[src/rtl/decoder_pkg.sv]
// Shared types and constants for the 4-to-10 one-hot decode path.
package decoder_pkg;

  localparam int unsigned CODE_W    = 4;
  localparam int unsigned NUM_LINES = 10;
  localparam int unsigned MAX_CODE  = 9;

  typedef enum logic {
    IDLE = 1'b0,
    HOLD = 1'b1
  } dec_state_e;

endpackage

[src/rtl/onehot_lut_4to10.sv]
// Combinational code-to-line lookup; codes above MAX_CODE give no line.
module onehot_lut_4to10
  import decoder_pkg::*;
(
  input  logic [CODE_W-1:0]    code_i,
  output logic [NUM_LINES-1:0] onehot_o,
  output logic                 code_ok_o
);

  always_comb begin
    onehot_o  = '0;
    code_ok_o = 1'b1;
    case (code_i)
      4'd0:    onehot_o = 10'b00_0000_0001;
      4'd1:    onehot_o = 10'b00_0000_0010;
      4'd2:    onehot_o = 10'b00_0000_0100;
      4'd3:    onehot_o = 10'b00_0000_1000;
      4'd4:    onehot_o = 10'b00_0001_0000;
      4'd5:    onehot_o = 10'b00_0010_0000;
      4'd6:    onehot_o = 10'b00_0100_0000;
      4'd7:    onehot_o = 10'b00_1000_0000;
      4'd8:    onehot_o = 10'b01_0000_0000;
      4'd9:    onehot_o = 10'b10_0000_0000;
      default: code_ok_o = 1'b0;
    endcase
  end

endmodule

[src/rtl/decoder_4to10_hold.sv]
// Registered 4-to-10 decoder: holds each line for HOLD_CYCLES,
// rejects codes 10-15 and counts them in a saturating counter.
module decoder_4to10_hold
  import decoder_pkg::*;
#(
  parameter int unsigned HOLD_CYCLES = 4,
  parameter int unsigned ERR_CNT_W   = 8
) (
  input  logic                 clk,
  input  logic                 rst,
  input  logic                 in_valid,
  output logic                 in_ready,
  input  logic [CODE_W-1:0]    in_code,
  output logic [NUM_LINES-1:0] out_onehot,
  output logic                 out_valid,
  output logic                 err,
  input  logic                 err_clr,
  output logic [ERR_CNT_W-1:0] err_count
);

  localparam logic [7:0] HOLD_LD = 8'(HOLD_CYCLES - 1);
  localparam logic [ERR_CNT_W-1:0] ERR_MAX = '1;

  dec_state_e           state_q, state_d;
  logic [7:0]           cnt_q, cnt_d;
  logic [NUM_LINES-1:0] line_q, line_d;
  logic                 vld_q, vld_d;
  logic                 err_q, err_d;
  logic [ERR_CNT_W-1:0] ecnt_q, ecnt_d;

  logic [NUM_LINES-1:0] lut_line;
  logic                 lut_ok;
  logic                 accept;
  logic [ERR_CNT_W-1:0] ecnt_base;

  onehot_lut_4to10 u_lut (
    .code_i    (in_code),
    .onehot_o  (lut_line),
    .code_ok_o (lut_ok)
  );

  assign in_ready = (state_q == IDLE) && !rst;
  assign accept   = in_valid && in_ready;

  always_comb begin
    state_d = state_q;
    cnt_d   = cnt_q;
    line_d  = line_q;
    vld_d   = vld_q;
    err_d   = accept && !lut_ok;
    unique case (state_q)
      IDLE: begin
        if (accept && lut_ok) begin
          state_d = HOLD;
          cnt_d   = HOLD_LD;
          line_d  = lut_line;
          vld_d   = 1'b1;
        end
      end
      HOLD: begin
        if (cnt_q == 8'd0) begin
          state_d = IDLE;
          line_d  = '0;
          vld_d   = 1'b0;
        end else begin
          cnt_d = cnt_q - 8'd1;
        end
      end
      default: state_d = IDLE;
    endcase
  end

  // Clear takes effect before the increment of the same cycle.
  always_comb begin
    ecnt_base = err_clr ? '0 : ecnt_q;
    ecnt_d    = ecnt_base;
    if (accept && !lut_ok && ecnt_base != ERR_MAX)
      ecnt_d = ecnt_base + 1'b1;
  end

  always_ff @(posedge clk) begin
    if (rst) begin
      state_q <= IDLE;
      cnt_q   <= '0;
      line_q  <= '0;
      vld_q   <= 1'b0;
      err_q   <= 1'b0;
      ecnt_q  <= '0;
    end else begin
      state_q <= state_d;
      cnt_q   <= cnt_d;
      line_q  <= line_d;
      vld_q   <= vld_d;
      err_q   <= err_d;
      ecnt_q  <= ecnt_d;
    end
  end

  assign out_onehot = line_q;
  assign out_valid  = vld_q;
  assign err        = err_q;
  assign err_count  = ecnt_q;

endmodule

[config.mk]
export PLATFORM = ihp-sg13g2
export DESIGN_NAME = decoder_4to10_hold
export DESIGN_NICKNAME = d
export VERILOG_FILES = /design/src/rtl/decoder_pkg.sv /design/src/rtl/onehot_lut_4to10.sv /design/src/rtl/decoder_4to10_hold.sv
export SDC_FILE = /design/constraint.sdc
export NUM_CORES = 1
export LEC_CHECK = 0
export ABC_CLOCK_PERIOD_IN_PS = 1500
export BUFFER_PORTS_ARGS = -buffer_cell sg13g2_buf_2
export CAP_MARGIN = 20
export CORE_MARGIN = 20
export CORE_UTILIZATION = 50
export CTS_BUF_LIST = sg13g2_buf_2 sg13g2_buf_4 sg13g2_buf_8
export CTS_CLUSTER_SIZE = 5
export DETAILED_ROUTE_END_ITERATION = 16
export GPL_TIMING_DRIVEN = 0
export PLACE_DENSITY = 0.74
export SLEW_MARGIN = 10
export SYNTH_ARGS = -nofsm -noshare
export SYNTH_HDL_FRONTEND = slang
export SYNTH_SLANG_ARGS = --single-unit
[constraint.sdc]
create_clock -name clk -period 1.5 [get_ports clk]
set_input_delay 0.15 -clock clk [delete_from_list [all_inputs] [get_ports clk]]
set_output_delay 0.15 -clock clk [all_outputs]
set_load 0.01 [all_outputs]
# Word-level counts from Yosys, hierarchy flattened
# Cells that the tools add are included.
[word_totals]
regBits = 29
output_inout_bits = 21
elab_cells = 50
[classes]
addsub = 2
n_eq_ne = 13
mux = 16
bitwise_logic = 1
reduce_logical = 12
[ops]
columns = ["op", "n"]
rows = [
  ["case mux 10 bit (10 select lines)", 1],
  ["2-to-1 mux 8 bit", 4],
  ["2-to-1 mux 10 bit", 2],
  ["case mux 10 bit (2 select lines)", 1],
  ["equality test 4 x 3 -> 1 bit (second input constant)", 4],
  ["case mux 8 bit (2 select lines)", 1],
  ["OR reduction 10 bit", 1],
  ["adder 8 x 1 -> 8 bit (second input constant)", 1],
  ["equality test 4 x 2 -> 1 bit (second input constant)", 2],
  ["equality test 4 bit (second input constant)", 2],
  ["logical NOT 8 bit", 1],
  ["!= test 8 bit (second input constant)", 1],
  ["subtractor 8 x 1 -> 8 bit (second input constant)", 1],
  ["logical AND 1 bit", 5],
  ["2-to-1 mux 1 bit", 5],
  ["equality test 4 x 1 -> 1 bit (second input constant)", 1],
  ["logical NOT 4 bit", 1],
  ["!= test 2 x 1 -> 1 bit (second input constant)", 2],
  ["case mux 1 bit (2 select lines)", 2],
  ["AND reduction 2 bit", 2],
  ["logical NOT 1 bit", 2],
  ["!= test 2 bit (second input constant)", 1],
  ["inverter 1 bit", 1],
]

# Longest topological paths before layout
# Gate-level depths: netlist (run 1).
[depth]
word_depth = 7
mapped_depth = 7
depth_no_buf = 5

# Cells and area by module
# A second synthesis (run 1) with hierarchy kept.
[unflattened]
hier_cells = 171
area_unflattened_um2 = 2685.3
[modules_own_cells]
columns = ["mod", "n_inst", "cells_per_inst", "area_per_inst_um2", "seq_area_each_um2"]
rows = [
  ["decoder_4to10_hold", 1, 154, 2527.5, 1420.7],
  ["onehot_lut_4to10", 1, 17, 157.9, 0.0],
]

# Worst setup path before layout (run 1)
# Ideal clock, no wire load.
[synth_path]
path_kind = "register -> register"
start = "reg state_q"
end = "reg ecnt_q[6], in the netlist err_count[6]"
t_arrival_ns = 0.993
path_slack_ns = 0.385
path_stages_with_launch = 7
path_buffers = 2
period_less_slack_ns = 1.115
path_cell_list = "dfrbpq_1 > buf_8 > or2_1 > or4_1 > buf_4 > nor4_2 > mux2_1"
[synth_via]
elab_chain_cells = 6
[synth_lines]
columns = ["item", "line_no", "rtl"]
rows = [
  ["from (decl)", "decoder_4to10_hold.sv:24", "dec_state_e state_q, state_d;"],
  ["from (signal assigned)", "decoder_4to10_hold.sv:90", "state_q <= state_d;"],
  ["inverter 1 bit", "--", ""],
  ["logical AND 1 bit", "decoder_4to10_hold.sv:42", "assign in_ready = (state_q == IDLE) && !rst;"],
  ["logical AND 1 bit", "decoder_4to10_hold.sv:43", "assign accept = in_valid && in_ready;"],
  ["logical AND 1 bit (2 in a row)", "decoder_4to10_hold.sv:77", "if (accept && !lut_ok && ecnt_base != ERR_MAX)"],
  ["2-to-1 mux 8 bit", "decoder_4to10_hold.sv:77", ""],
  ["to (signal assigned)", "decoder_4to10_hold.sv:95", "ecnt_q <= ecnt_d;"],
  ["to (decl)", "decoder_4to10_hold.sv:29", "logic [ERR_CNT_W-1:0] ecnt_q, ecnt_d;"],
]
# No other way between the ends.
# A chain may end at the register's enable or synchronous reset.

# Final worst setup path (run 1)
# Ends and elaborated chain as after synthesis.

==> results of run 1 <==
## cell type report
type                       count  area, um^2
clock buffer                   9         131
buffer                         5        59.9
tie                           29         210
clock inverter                 3        16.3
inverter                      15        81.6
fill                         284        1880
multi-input combinational    120        1270
timing repair buffer          33         307
sequential                    29        1420
## logic make-up (layout without fill, tap and decap cells)
group                     after synthesis  in the layout  synth area share [%]
other                                   1             29                 0.256
buffers and inverters                  20             65                  4.98
DFF                                    29             29                  50.0
xor gates and xnor gates                1              1                 0.511
and+or+nand+nor                        81             81                  28.8
muxes                                   5              5                  3.19
AOI/OAI and AO/OA                      33             33                  12.3
## state kept, by name (all words and copies together), names as in the netlist
| signal | cells |
|---|---|
| err | 1 |
| err_count | 8 |
| out_valid | 1 |
| cnt_q | 8 |
| out_onehot | 10 |
| state_q | 1 |
## power by group
| part | switching (W) | total [W] | internal [W] |
|---|---|---|---|
| registers | 0.00000661 | 0.00107 | 0.00106 |
| clock network | 0.000195 | 0.000420 | 0.000225 |
| logic | 0.0000603 | 0.0000992 | 0.0000388 |
## what timing repair did
action,CTS,global route
setup endpoints to repair,0,1
resized for setup,0,0
setup buffers,0,1
## cell usage after synthesis (all sizes together)
library cell / n / area share [%]
nand2: 9 / 2.3
nand3b: 5 / 2.2
nor3: 11 / 3.8
inv: 15 / 2.9
and2: 5 / 1.6
dfrbpq: 29 / 50
or2: 6 / 1.9
and4: 1 / 0.51
mux2: 5 / 3.2
a22oi: 1 / 0.38
tiehi: 1 / 0.26
or4: 3 / 1.6
xor2: 1 / 0.51
buf: 5 / 2.1
o21ai: 9 / 2.9
nand2b: 7 / 2.2
nand3: 5 / 1.6
a21o: 10 / 4.5
a21oi: 11 / 3.5
or3: 2 / 0.89
and3: 1 / 0.45
nor2b: 1 / 0.32
a221oi: 2 / 1.0
nor4: 10 / 5.0
nor2: 11 / 2.8
nand4: 4 / 1.5
## routing by layer
metal   vias up  track usage, %  part of all wire [%]
Metal1      744               -                     -
Metal4        2               0                   2.7
Metal2      603            14.3                    56
Metal3       30            8.35                    41
Metal5        -               0                 0.078
## worst reg2reg max path: cells and delay by family (launching register included)
| family | cells | stage delay [ns] |
|---|---|---|
| buffers and inverters | 3 | 0.31 |
| muxes | 1 | 0.20 |
| and+or+nand+nor | 3 | 0.56 |
| DFF | 1 | 0.19 |
## final timing paths
path / from / endpoint
min reg2reg: out_valid / out_valid
max reg2reg: state_q / err_count[6]
max: state_q / err_count[6]
min: in_code[3] / out_onehot[8]
## metrics by stage
stage	utilization [%]	worst slack, ns
after CTS	64.6	0.116
after floorplan	-	0.385
after global placement	61.3	0.307
after global routing	65.0	0.0327
after detailed placement	61.8	0.134
final	65.0	0.130
==> summary.md, run 1 <==
| Metric | Value |
|---|---|
| N_taps | 0 |
| Initial antenna violation count | 0 |
| DP Area | 3330 um^2 |
| Max-fanout violation count | 0 |
| Initial Utilization | 52.8% |
| Vias in the first global route | 1401 |
| Drt pass-1 iters | 4 |
| Arrival time worst endpoint | 1.47 ns |
| Metal4 WL | 141 um |
| Worst-skew pair later-pin latency | 0.21 ns |
| Fmax | 730 MHz |
| Clock Path Buffers | 2 |
| #FFs+latches synth | 29 |
| Design Area, Final | 3500 um^2 |
| Max Cap Viol | 0 |
| Post-synth cell types | 31 |
| RSZ-0062 raised after global routing | no |
| Post-route insts no fill | 243 |
| Critical path required time | 1.60 ns |
| Leak pwr | 132 nW |
| Hold-fix buffers, CTS | 0 |
| Worst-path cell chain | buf_8 -> buf_1 -> or2_1 -> or4_1 -> buf_4 -> nor4_2 -> mux2_1 |
| Vias per std cell | 5.67 |
| Layout cell share with drive strength beyond 1 | 18.5% |
| Row cnt | 19 |
| Cell family with most CP delay | simple AND/OR/NAND/NOR gates |
| Outcome | complete, no violations |
| Clock-pin slew on the worst setup and hold paths | 0.04 ns |
| Wire length on Metal3 | 2.13 mm |
| Largest stage delay, worst path | 0.22 ns |
| Synth warnings | 1 |
| Die height | 115 um |
| Dpl hpwl | 4.08 mm |
| Post-Route Setup TNS | 0 ns |
| Number of I/O port buffers | 28 |
| Die X | 115 um |
| CTS tree | done |
| PD cells | 454 nW/um^2 |
| Worst slew pin tran | 0.399 ns |
| Aggregate global-route resource usage | 5.47% |
| Final period util | 91.3% |
| Sequential share of the synthesized area | 50.0% |
| CTS sink cnt | 29 |
| Hold Vio Cnt, Final | 0 |
| Max FO, Critical Path | 8 |
| Post-Syn Area | 2840 um^2 |
| Peak supply drop | 0.00473 V |
| First-pass GRT wire length | 8.25 mm |
| WS Path Type | reg -> reg |
| Worst path depth | 7 |
| Io pins | 29 |
| Tmin final | 1.37 ns |
| DP Cell Count | 230 |
| Clock Skew | 0.00526 ns |
| Endpoints failing setup | 0 |
| Die area | 13300 um^2 |
| Syn Inst Count | 170 |
| Total gr overflow | 0 |
| CTS H-tree lvls | 3 |
| R2R Setup Slk | 0.13 ns |
| Pin count of the biggest net entering global routing | 9 |
| Relative slew margins | 84.1% |
| Remaining DRCs | 0 |
| Sum of routed wire segments on Metal2 | 2.88 mm |
| Most frequent cells in the layout | 29 x dfrbpq_1, 29 x tiehi, 28 x buf_2 |
| Slowest CP cell | or4_1 |
| CTS Buf Count | 9 |
| Worst Hold Class | in -> reg |
| Hold depth | 3 |
| Post-route ant nets | 0 |
| CP Capture Type | flip-flop |
| Crit path buffers/inverters | 3 |
| CP Launch Type | flip-flop |
| DR vias | 1379 |
| Routed WL | 5.16 mm |
| Root buffer selected by CTS | buf_4 |
| Gpl congestion | 0.533 |
| Reg2Reg Depth | 7 |
| Iteration-0 DRC Markers | 104 |
| Area Growth Syn to Fin | 23.1% |
| Wire length per cell | 21.2 um |
| Ant. Diodes | 0 |
| Max Slew Vio Count | 0 |
| Final Total Pwr | 0.00159 W |
| Core area | 5380 um^2 |
| Final hold slack | 0.153 ns |
| Synth Area per Inst | 16.7 um^2 |
| # nets final | 250 |
Power figures use the tool's default switching activity.
==> run 2: changes to the inputs <==
--- a/config.mk
+++ b/config.mk
@@ -6,7 +6,7 @@
 export NUM_CORES = 1
 export LEC_CHECK = 0
 export ABC_CLOCK_PERIOD_IN_PS = 1500
-export BUFFER_PORTS_ARGS = -buffer_cell sg13g2_buf_2
+export BUFFER_PORTS_ARGS = -buffer_cell sg13g2_buf_4
 export CAP_MARGIN = 20
 export CORE_MARGIN = 20
 export CORE_UTILIZATION = 50
==> run 2 against run 1 <==
Via count up 2.0%. Non-clock buffer count unchanged. Global-route usage up 0.39 points. Sequential power about the same. Clock-buffer cell count unchanged. Final cell count unchanged. Critical endpoint unchanged. Highest routed layer is now Metal4.
==> summary.md, run 2 (same netlist as run 1, synthesis figures left out) <==
| Metric | Value |
|---|---|
| Switching power | 0.000262 W |
| Max reg flops | 10 |
| # nets final | 250 |
| Clock Path Buffers | 2 |
| Clock-pin slew on the worst setup and hold paths | 0.04 ns |
| Drt pass-1 iters | 5 |
| Outcome | complete, no violations |
| R2R Setup Slk | 0.11 ns |
| Post-route ant nets | 0 |
| Hold Vio Cnt, Final | 0 |
| Pin count of the biggest net entering global routing | 9 |
| Switch share | 16.5% |
| Peak supply drop | 0.00322 V |
| Area Growth Syn to Fin | 28.0% |
| Post-Route Setup TNS | 0 ns |
| Die area | 13300 um^2 |
| Commonest non-fill, non-tap cell in the layout | buf_4 |
| Root buffer selected by CTS | buf_4 |
| Max-fanout violation count | 0 |
| Reg-to-Reg End | err_count[6] |
| Leak pwr | 129 nW |
| DP Cell Count | 230 |
| CTS sink cnt | 29 |
| Total gr overflow | 0 |
| Dpl hpwl | 4.25 mm |
| Ant. Diodes | 0 |
| Most frequent cells in the layout | 38 x buf_4, 29 x dfrbpq_1, 29 x tiehi |
| DR vias | 1406 |
| Reg2Reg Depth | 7 |
| Final hold slack | 0.128 ns |
| First-pass GRT wire length | 8.65 mm |
| Initial antenna violation count | 0 |
| Clock Skew | 0.00411 ns |
| Row cnt | 19 |
| RSZ-0062 raised after global routing | no |
| CP Launch Type | flip-flop |
| Relative slew margins | 83.2% |
| Max Slew Vio Count | 0 |
| Flop pwr share | 67.1% |
| Core area | 5380 um^2 |
| Fmax | 720 MHz |
| Gpl congestion | 0.526 |
| Max FO, Critical Path | 8 |
| Vias in the first global route | 1428 |
| WS Path Type | reg -> reg |
| Vias per std cell | 5.79 |
| Hold-fix buffers, CTS | 0 |
| Number of I/O port buffers | 28 |
| Endpoints failing setup | 0 |
| PD cells | 438 nW/um^2 |
| Worst Hold Class | in -> reg |
| CP Launch Point | state_q |
| Worst R2R Start | state_q |
| CTS H-tree lvls | 3 |
| Critical path required time | 1.60 ns |
| Worst-skew pair later-pin latency | 0.22 ns |
| Post-route insts no fill | 243 |
| Die height | 115 um |
| Crit path capture | err_count[6] |
| CP Capture Type | flip-flop |
| CTS Buf Count | 9 |
| Layout cell share with drive strength beyond 1 | 18.5% |
| Routed WL | 5.38 mm |
| Logic pwr share | 6.5% |
| Iteration-0 DRC Markers | 108 |
| Clock power share | 26.4% |
| Aggregate global-route resource usage | 5.85% |
| Remaining DRCs | 0 |
| Worst slew pin tran | 0.420 ns |
| Io pins | 29 |
| Final period util | 92.6% |
| Tmin final | 1.39 ns |
| Final setup margin | 0.112 ns |
| Initial Utilization | 52.8% |
| DP Worst Slack | 0.0895 ns |
| Wire length per cell | 22.1 um |
| Die X | 115 um |
| CTS tree | done |
| Int Pwr | 0.00133 W |
| Max Cap Viol | 0 |
| Arrival time worst endpoint | 1.49 ns |
| N_taps | 0 |
run 2: how the worst min path moves through the flow:
| stage | startpoint | cells after the start | end | slack (ns) |
|---|---|---|---|---|
| CTS | in_code[3] | 3 | out_onehot[9] | 0.12 |
| finish | in_code[3] | 3 | out_onehot[9] | 0.13 |
| floorplan | in_code[3] | 2 | out_onehot[8] | 0.27 |
| global route | in_code[3] | 3 | out_onehot[8] | 0.12 |
| global placement | out_valid | 2 | out_valid | 0.29 |
| detailed placement | out_valid | 2 | out_valid | 0.30 |
run 2: metal layers:
metal / part of all wire (%) / wire length, um / track usage (%) / vias up
Metal1: - / - / - / 741
Metal4: 2.9 / 156 / 0 / 0
Metal5: 0 / 0 / 0 / -
Metal2: 56 / 2990 / 15.7 / 636
Metal3: 41 / 2230 / 8.66 / 29
run 2: repair_timing:
item	in CTS	in global routing
setup buffers	0	1
gates resized for setup	0	1
setup endpoints to repair	0	1
run 2: through the flow:
stage | cell area, um^2 | total power (W) | utilization (%)
final | 3630 | 0.00159 | 67.6
after global routing | 3630 | 0.00165 | 67.6
after CTS | 3630 | 0.00160 | 67.4
after detailed placement | 3480 | 0.00118 | 64.7
after global placement | 3450 | 0.00118 | 64.1
after floorplan | 3040 | 0.00114 | -
run 2: final cells by class:
class / count / area (um^2)
repair buffers: 33 / 445
plain buffers: 5 / 59.9
tie cells: 29 / 210
clock inverters: 3 / 16.3
multi-input cells: 120 / 1270
inverters: 15 / 81.6
flip-flops and latches: 29 / 1420
fillers: 268 / 1740
clock buffers: 9 / 131
run 2: power by group through the flow:
stage | clock network (W) | logic [W] | registers (W)
after floorplan | 0 | 0.0000576 | 0.00108
after global placement | 0 | 0.0000970 | 0.00108
after detailed placement | 0 | 0.000101 | 0.00108
after CTS | 0.000429 | 0.000101 | 0.00107
after global routing | 0.000464 | 0.000115 | 0.00107
final | 0.000420 | 0.000104 | 0.00107
run 2: worst max-delay path, stage by stage (launching register included):
cell	delay [ns]
dfrbpq_1	0.19
buf_8	0.07
buf_2	0.11
or2_1	0.15
or4_1	0.21
buf_4	0.10
nor4_2	0.22
mux2_1	0.21
==> run 3: changes to the inputs <==
--- a/config.mk
+++ b/config.mk
@@ -7,14 +7,14 @@
 export LEC_CHECK = 0
 export ABC_CLOCK_PERIOD_IN_PS = 1500
 export BUFFER_PORTS_ARGS = -buffer_cell sg13g2_buf_4
-export CAP_MARGIN = 20
+export CAP_MARGIN = 40
 export CORE_MARGIN = 20
-export CORE_UTILIZATION = 50
+export CORE_UTILIZATION = 57
 export CTS_BUF_LIST = sg13g2_buf_2 sg13g2_buf_4 sg13g2_buf_8
 export CTS_CLUSTER_SIZE = 5
 export DETAILED_ROUTE_END_ITERATION = 16
 export GPL_TIMING_DRIVEN = 0
-export PLACE_DENSITY = 0.74
+export PLACE_DENSITY_LB_ADDON = 0.12
 export SLEW_MARGIN = 10
 export SYNTH_ARGS = -nofsm -noshare
 export SYNTH_HDL_FRONTEND = slang
==> run 3 against run 2 <==
Clock-buffer cell count unchanged. Routed wire length increased by 6.5%. Global-route usage increased by 0.82 points. Register-to-register slack about the same. Via count increased by 5.7%. Core utilization increased by 13 points. Setup slack got worse by 0.014 ns. Die area decreased by 8.1%. Sequential power about the same. Combinational power about the same. Largest power group unchanged. Highest routed layer is now Metal5. Non-clock buffer count decreased by 1.
==> summary.md, run 3 (same netlist as run 1, synthesis figures left out) <==
| Metric | Value |
|---|---|
| Switch share | 16.5% |
| Relative slew margins | 84.9% |
| Post-Route Setup TNS | 0 ns |
| Clock power share | 26.3% |
| Sum of routed wire segments on Metal2 | 3.17 mm |
| Vias in the first global route | 1420 |
| Max-fanout violation count | 0 |
| Max FO, Critical Path | 8 |
| Die area | 12200 um^2 |
| Clock Path Buffers | 2 |
| N_taps | 0 |
| Switching power | 0.000263 W |
| Layout cell share with drive strength beyond 1 | 18.2% |
| Initial antenna violation count | 0 |
| Aggregate global-route resource usage | 6.68% |
| Core area | 4500 um^2 |
| Iteration-0 DRC Markers | 100 |
| Die height | 111 um |
| Remaining DRCs | 0 |
| Post-CTS sizing | 0 |
| Fmax | 713 MHz |
| Io pins | 29 |
| Leak pwr | 76.8 nW |
| Endpoints failing setup | 0 |
| Hold Vio Cnt, Final | 0 |
| Ant. Diodes | 0 |
| Vias per std cell | 6.14 |
| Worst slew pin tran | 0.379 ns |
| Routed WL | 5.72 mm |
| Post-route ant nets | 0 |
| Max Cap Viol | 0 |
| Tmin final | 1.40 ns |
| Final period util | 93.5% |
| Hold depth | 3 |
| CP Capture Type | flip-flop |
| Top sig layer | Metal5 |
| CTS Buf Count | 9 |
| Area Growth Syn to Fin | 27.7% |
| Number of I/O port buffers | 28 |
| Reg2Reg Depth | 7 |
| CTS sink cnt | 29 |
| Max reg flops | 10 |
| Total gr overflow | 0 |
| CP Launch Type | flip-flop |
| Clock-pin slew on the worst setup and hold paths | 0.04 ns |
| Final hold slack | 0.135 ns |
| Wire length per cell | 23.6 um |
| PD cells | 439 nW/um^2 |
| Outcome | complete, no violations |
| Flop pwr share | 67.1% |
| Root buffer selected by CTS | buf_4 |
| Logic pwr share | 6.6% |
| Worst Hold Class | in -> reg |
| Clock Skew | 0.00455 ns |
| Int Pwr | 0.00133 W |
| Drt pass-1 iters | 4 |
| Setup bufs post-CTS | 0 |
| CTS H-tree lvls | 3 |
| Metal4 WL | 242 um |
| Row cnt | 17 |
| Gpl congestion | 0.514 |
| Pin count of the biggest net entering global routing | 9 |
| Peak supply drop | 0.00305 V |
| CTS tree | done |
| Commonest non-fill, non-tap cell in the layout | buf_4 |
| Dpl hpwl | 4.42 mm |
| WS Path Type | reg -> reg |
| Worst-skew pair later-pin latency | 0.22 ns |
| DR vias | 1486 |
| # nets final | 249 |
| First-pass GRT wire length | 8.93 mm |
| Most frequent cells in the layout | 38 x buf_4, 29 x dfrbpq_1, 29 x tiehi |
| Critical path required time | 1.60 ns |
| Hold-fix buffers, CTS | 0 |
| Die X | 111 um |
| Arrival time worst endpoint | 1.50 ns |
| RSZ-0062 raised after global routing | no |
| Wire length on Metal3 | 2.27 mm |
| Max Slew Vio Count | 0 |
| Initial Utilization | 63.1% |
[run 3: changes by cell type in the layout (fill, tap and decap cells not counted)]
| cell | before | now |
|---|---|---|
| buf_2 | 1 | 0 |
[run 3: critical path, stage by stage, from the launching register on]
cell and delay (ns):
dfrbpq_1 0.18, buf_8 0.08, buf_1 0.15, or2_1 0.19
or4_1 0.21, buf_4 0.10, nor4_2 0.18, mux2_1 0.20
[run 3: worst paths after layout]
kind	start	to	slack, ns
setup / recovery	state_q	err_count[6]	0.1
hold / removal	in_code[3]	out_onehot[8]	0.14
setup reg to reg	state_q	err_count[6]	0.1
hold reg to reg	out_onehot[3]	out_onehot[3]	0.31
[run 3: metal layers]
layer	GRT usage (%)	vias up
Metal5	0	-
Metal4	0	6
Metal3	9.46	57
Metal2	18.4	681
Metal1	-	742
[run 3: layout make-up]
type | count | area (um^2)
Sequential cell | 29 | 1420
Tie cell | 29 | 210
Multi-Input combinational cell | 120 | 1270
Fill cell | 189 | 878
Inverter | 15 | 81.6
Clock buffer | 9 | 131
Buffer | 5 | 59.9
Timing Repair Buffer | 32 | 435
Clock inverter | 3 | 16.3
[run 3: metrics by stage]
| step | cell area (um^2) | setup WS, ns | total power (W) | std cells | util [%] |
|---|---|---|---|---|---|
| finish | 3630 | 0.0976 | 0.00159 | 242 | 80.5 |
| global route | 3630 | 0.0248 | 0.00164 | 242 | 80.5 |
| CTS | 3630 | 0.112 | 0.00159 | 242 | 80.5 |
| global placement | 3450 | 0.319 | 0.00117 | 226 | 76.6 |
| detailed placement | 3480 | 0.139 | 0.00118 | 230 | 77.2 |
| floorplan | 3040 | 0.385 | 0.00114 | 198 | - |
[run 3: power by group through the flow]
stage / clock (W) / sequential (W) / combinational, W
floorplan: 0 / 0.00108 / 0.0000576
global placement: 0 / 0.00108 / 0.0000958
detailed placement: 0 / 0.00108 / 0.000102
CTS: 0.000423 / 0.00107 / 0.000103
global route: 0.000453 / 0.00107 / 0.000115
finish: 0.000418 / 0.00107 / 0.000105
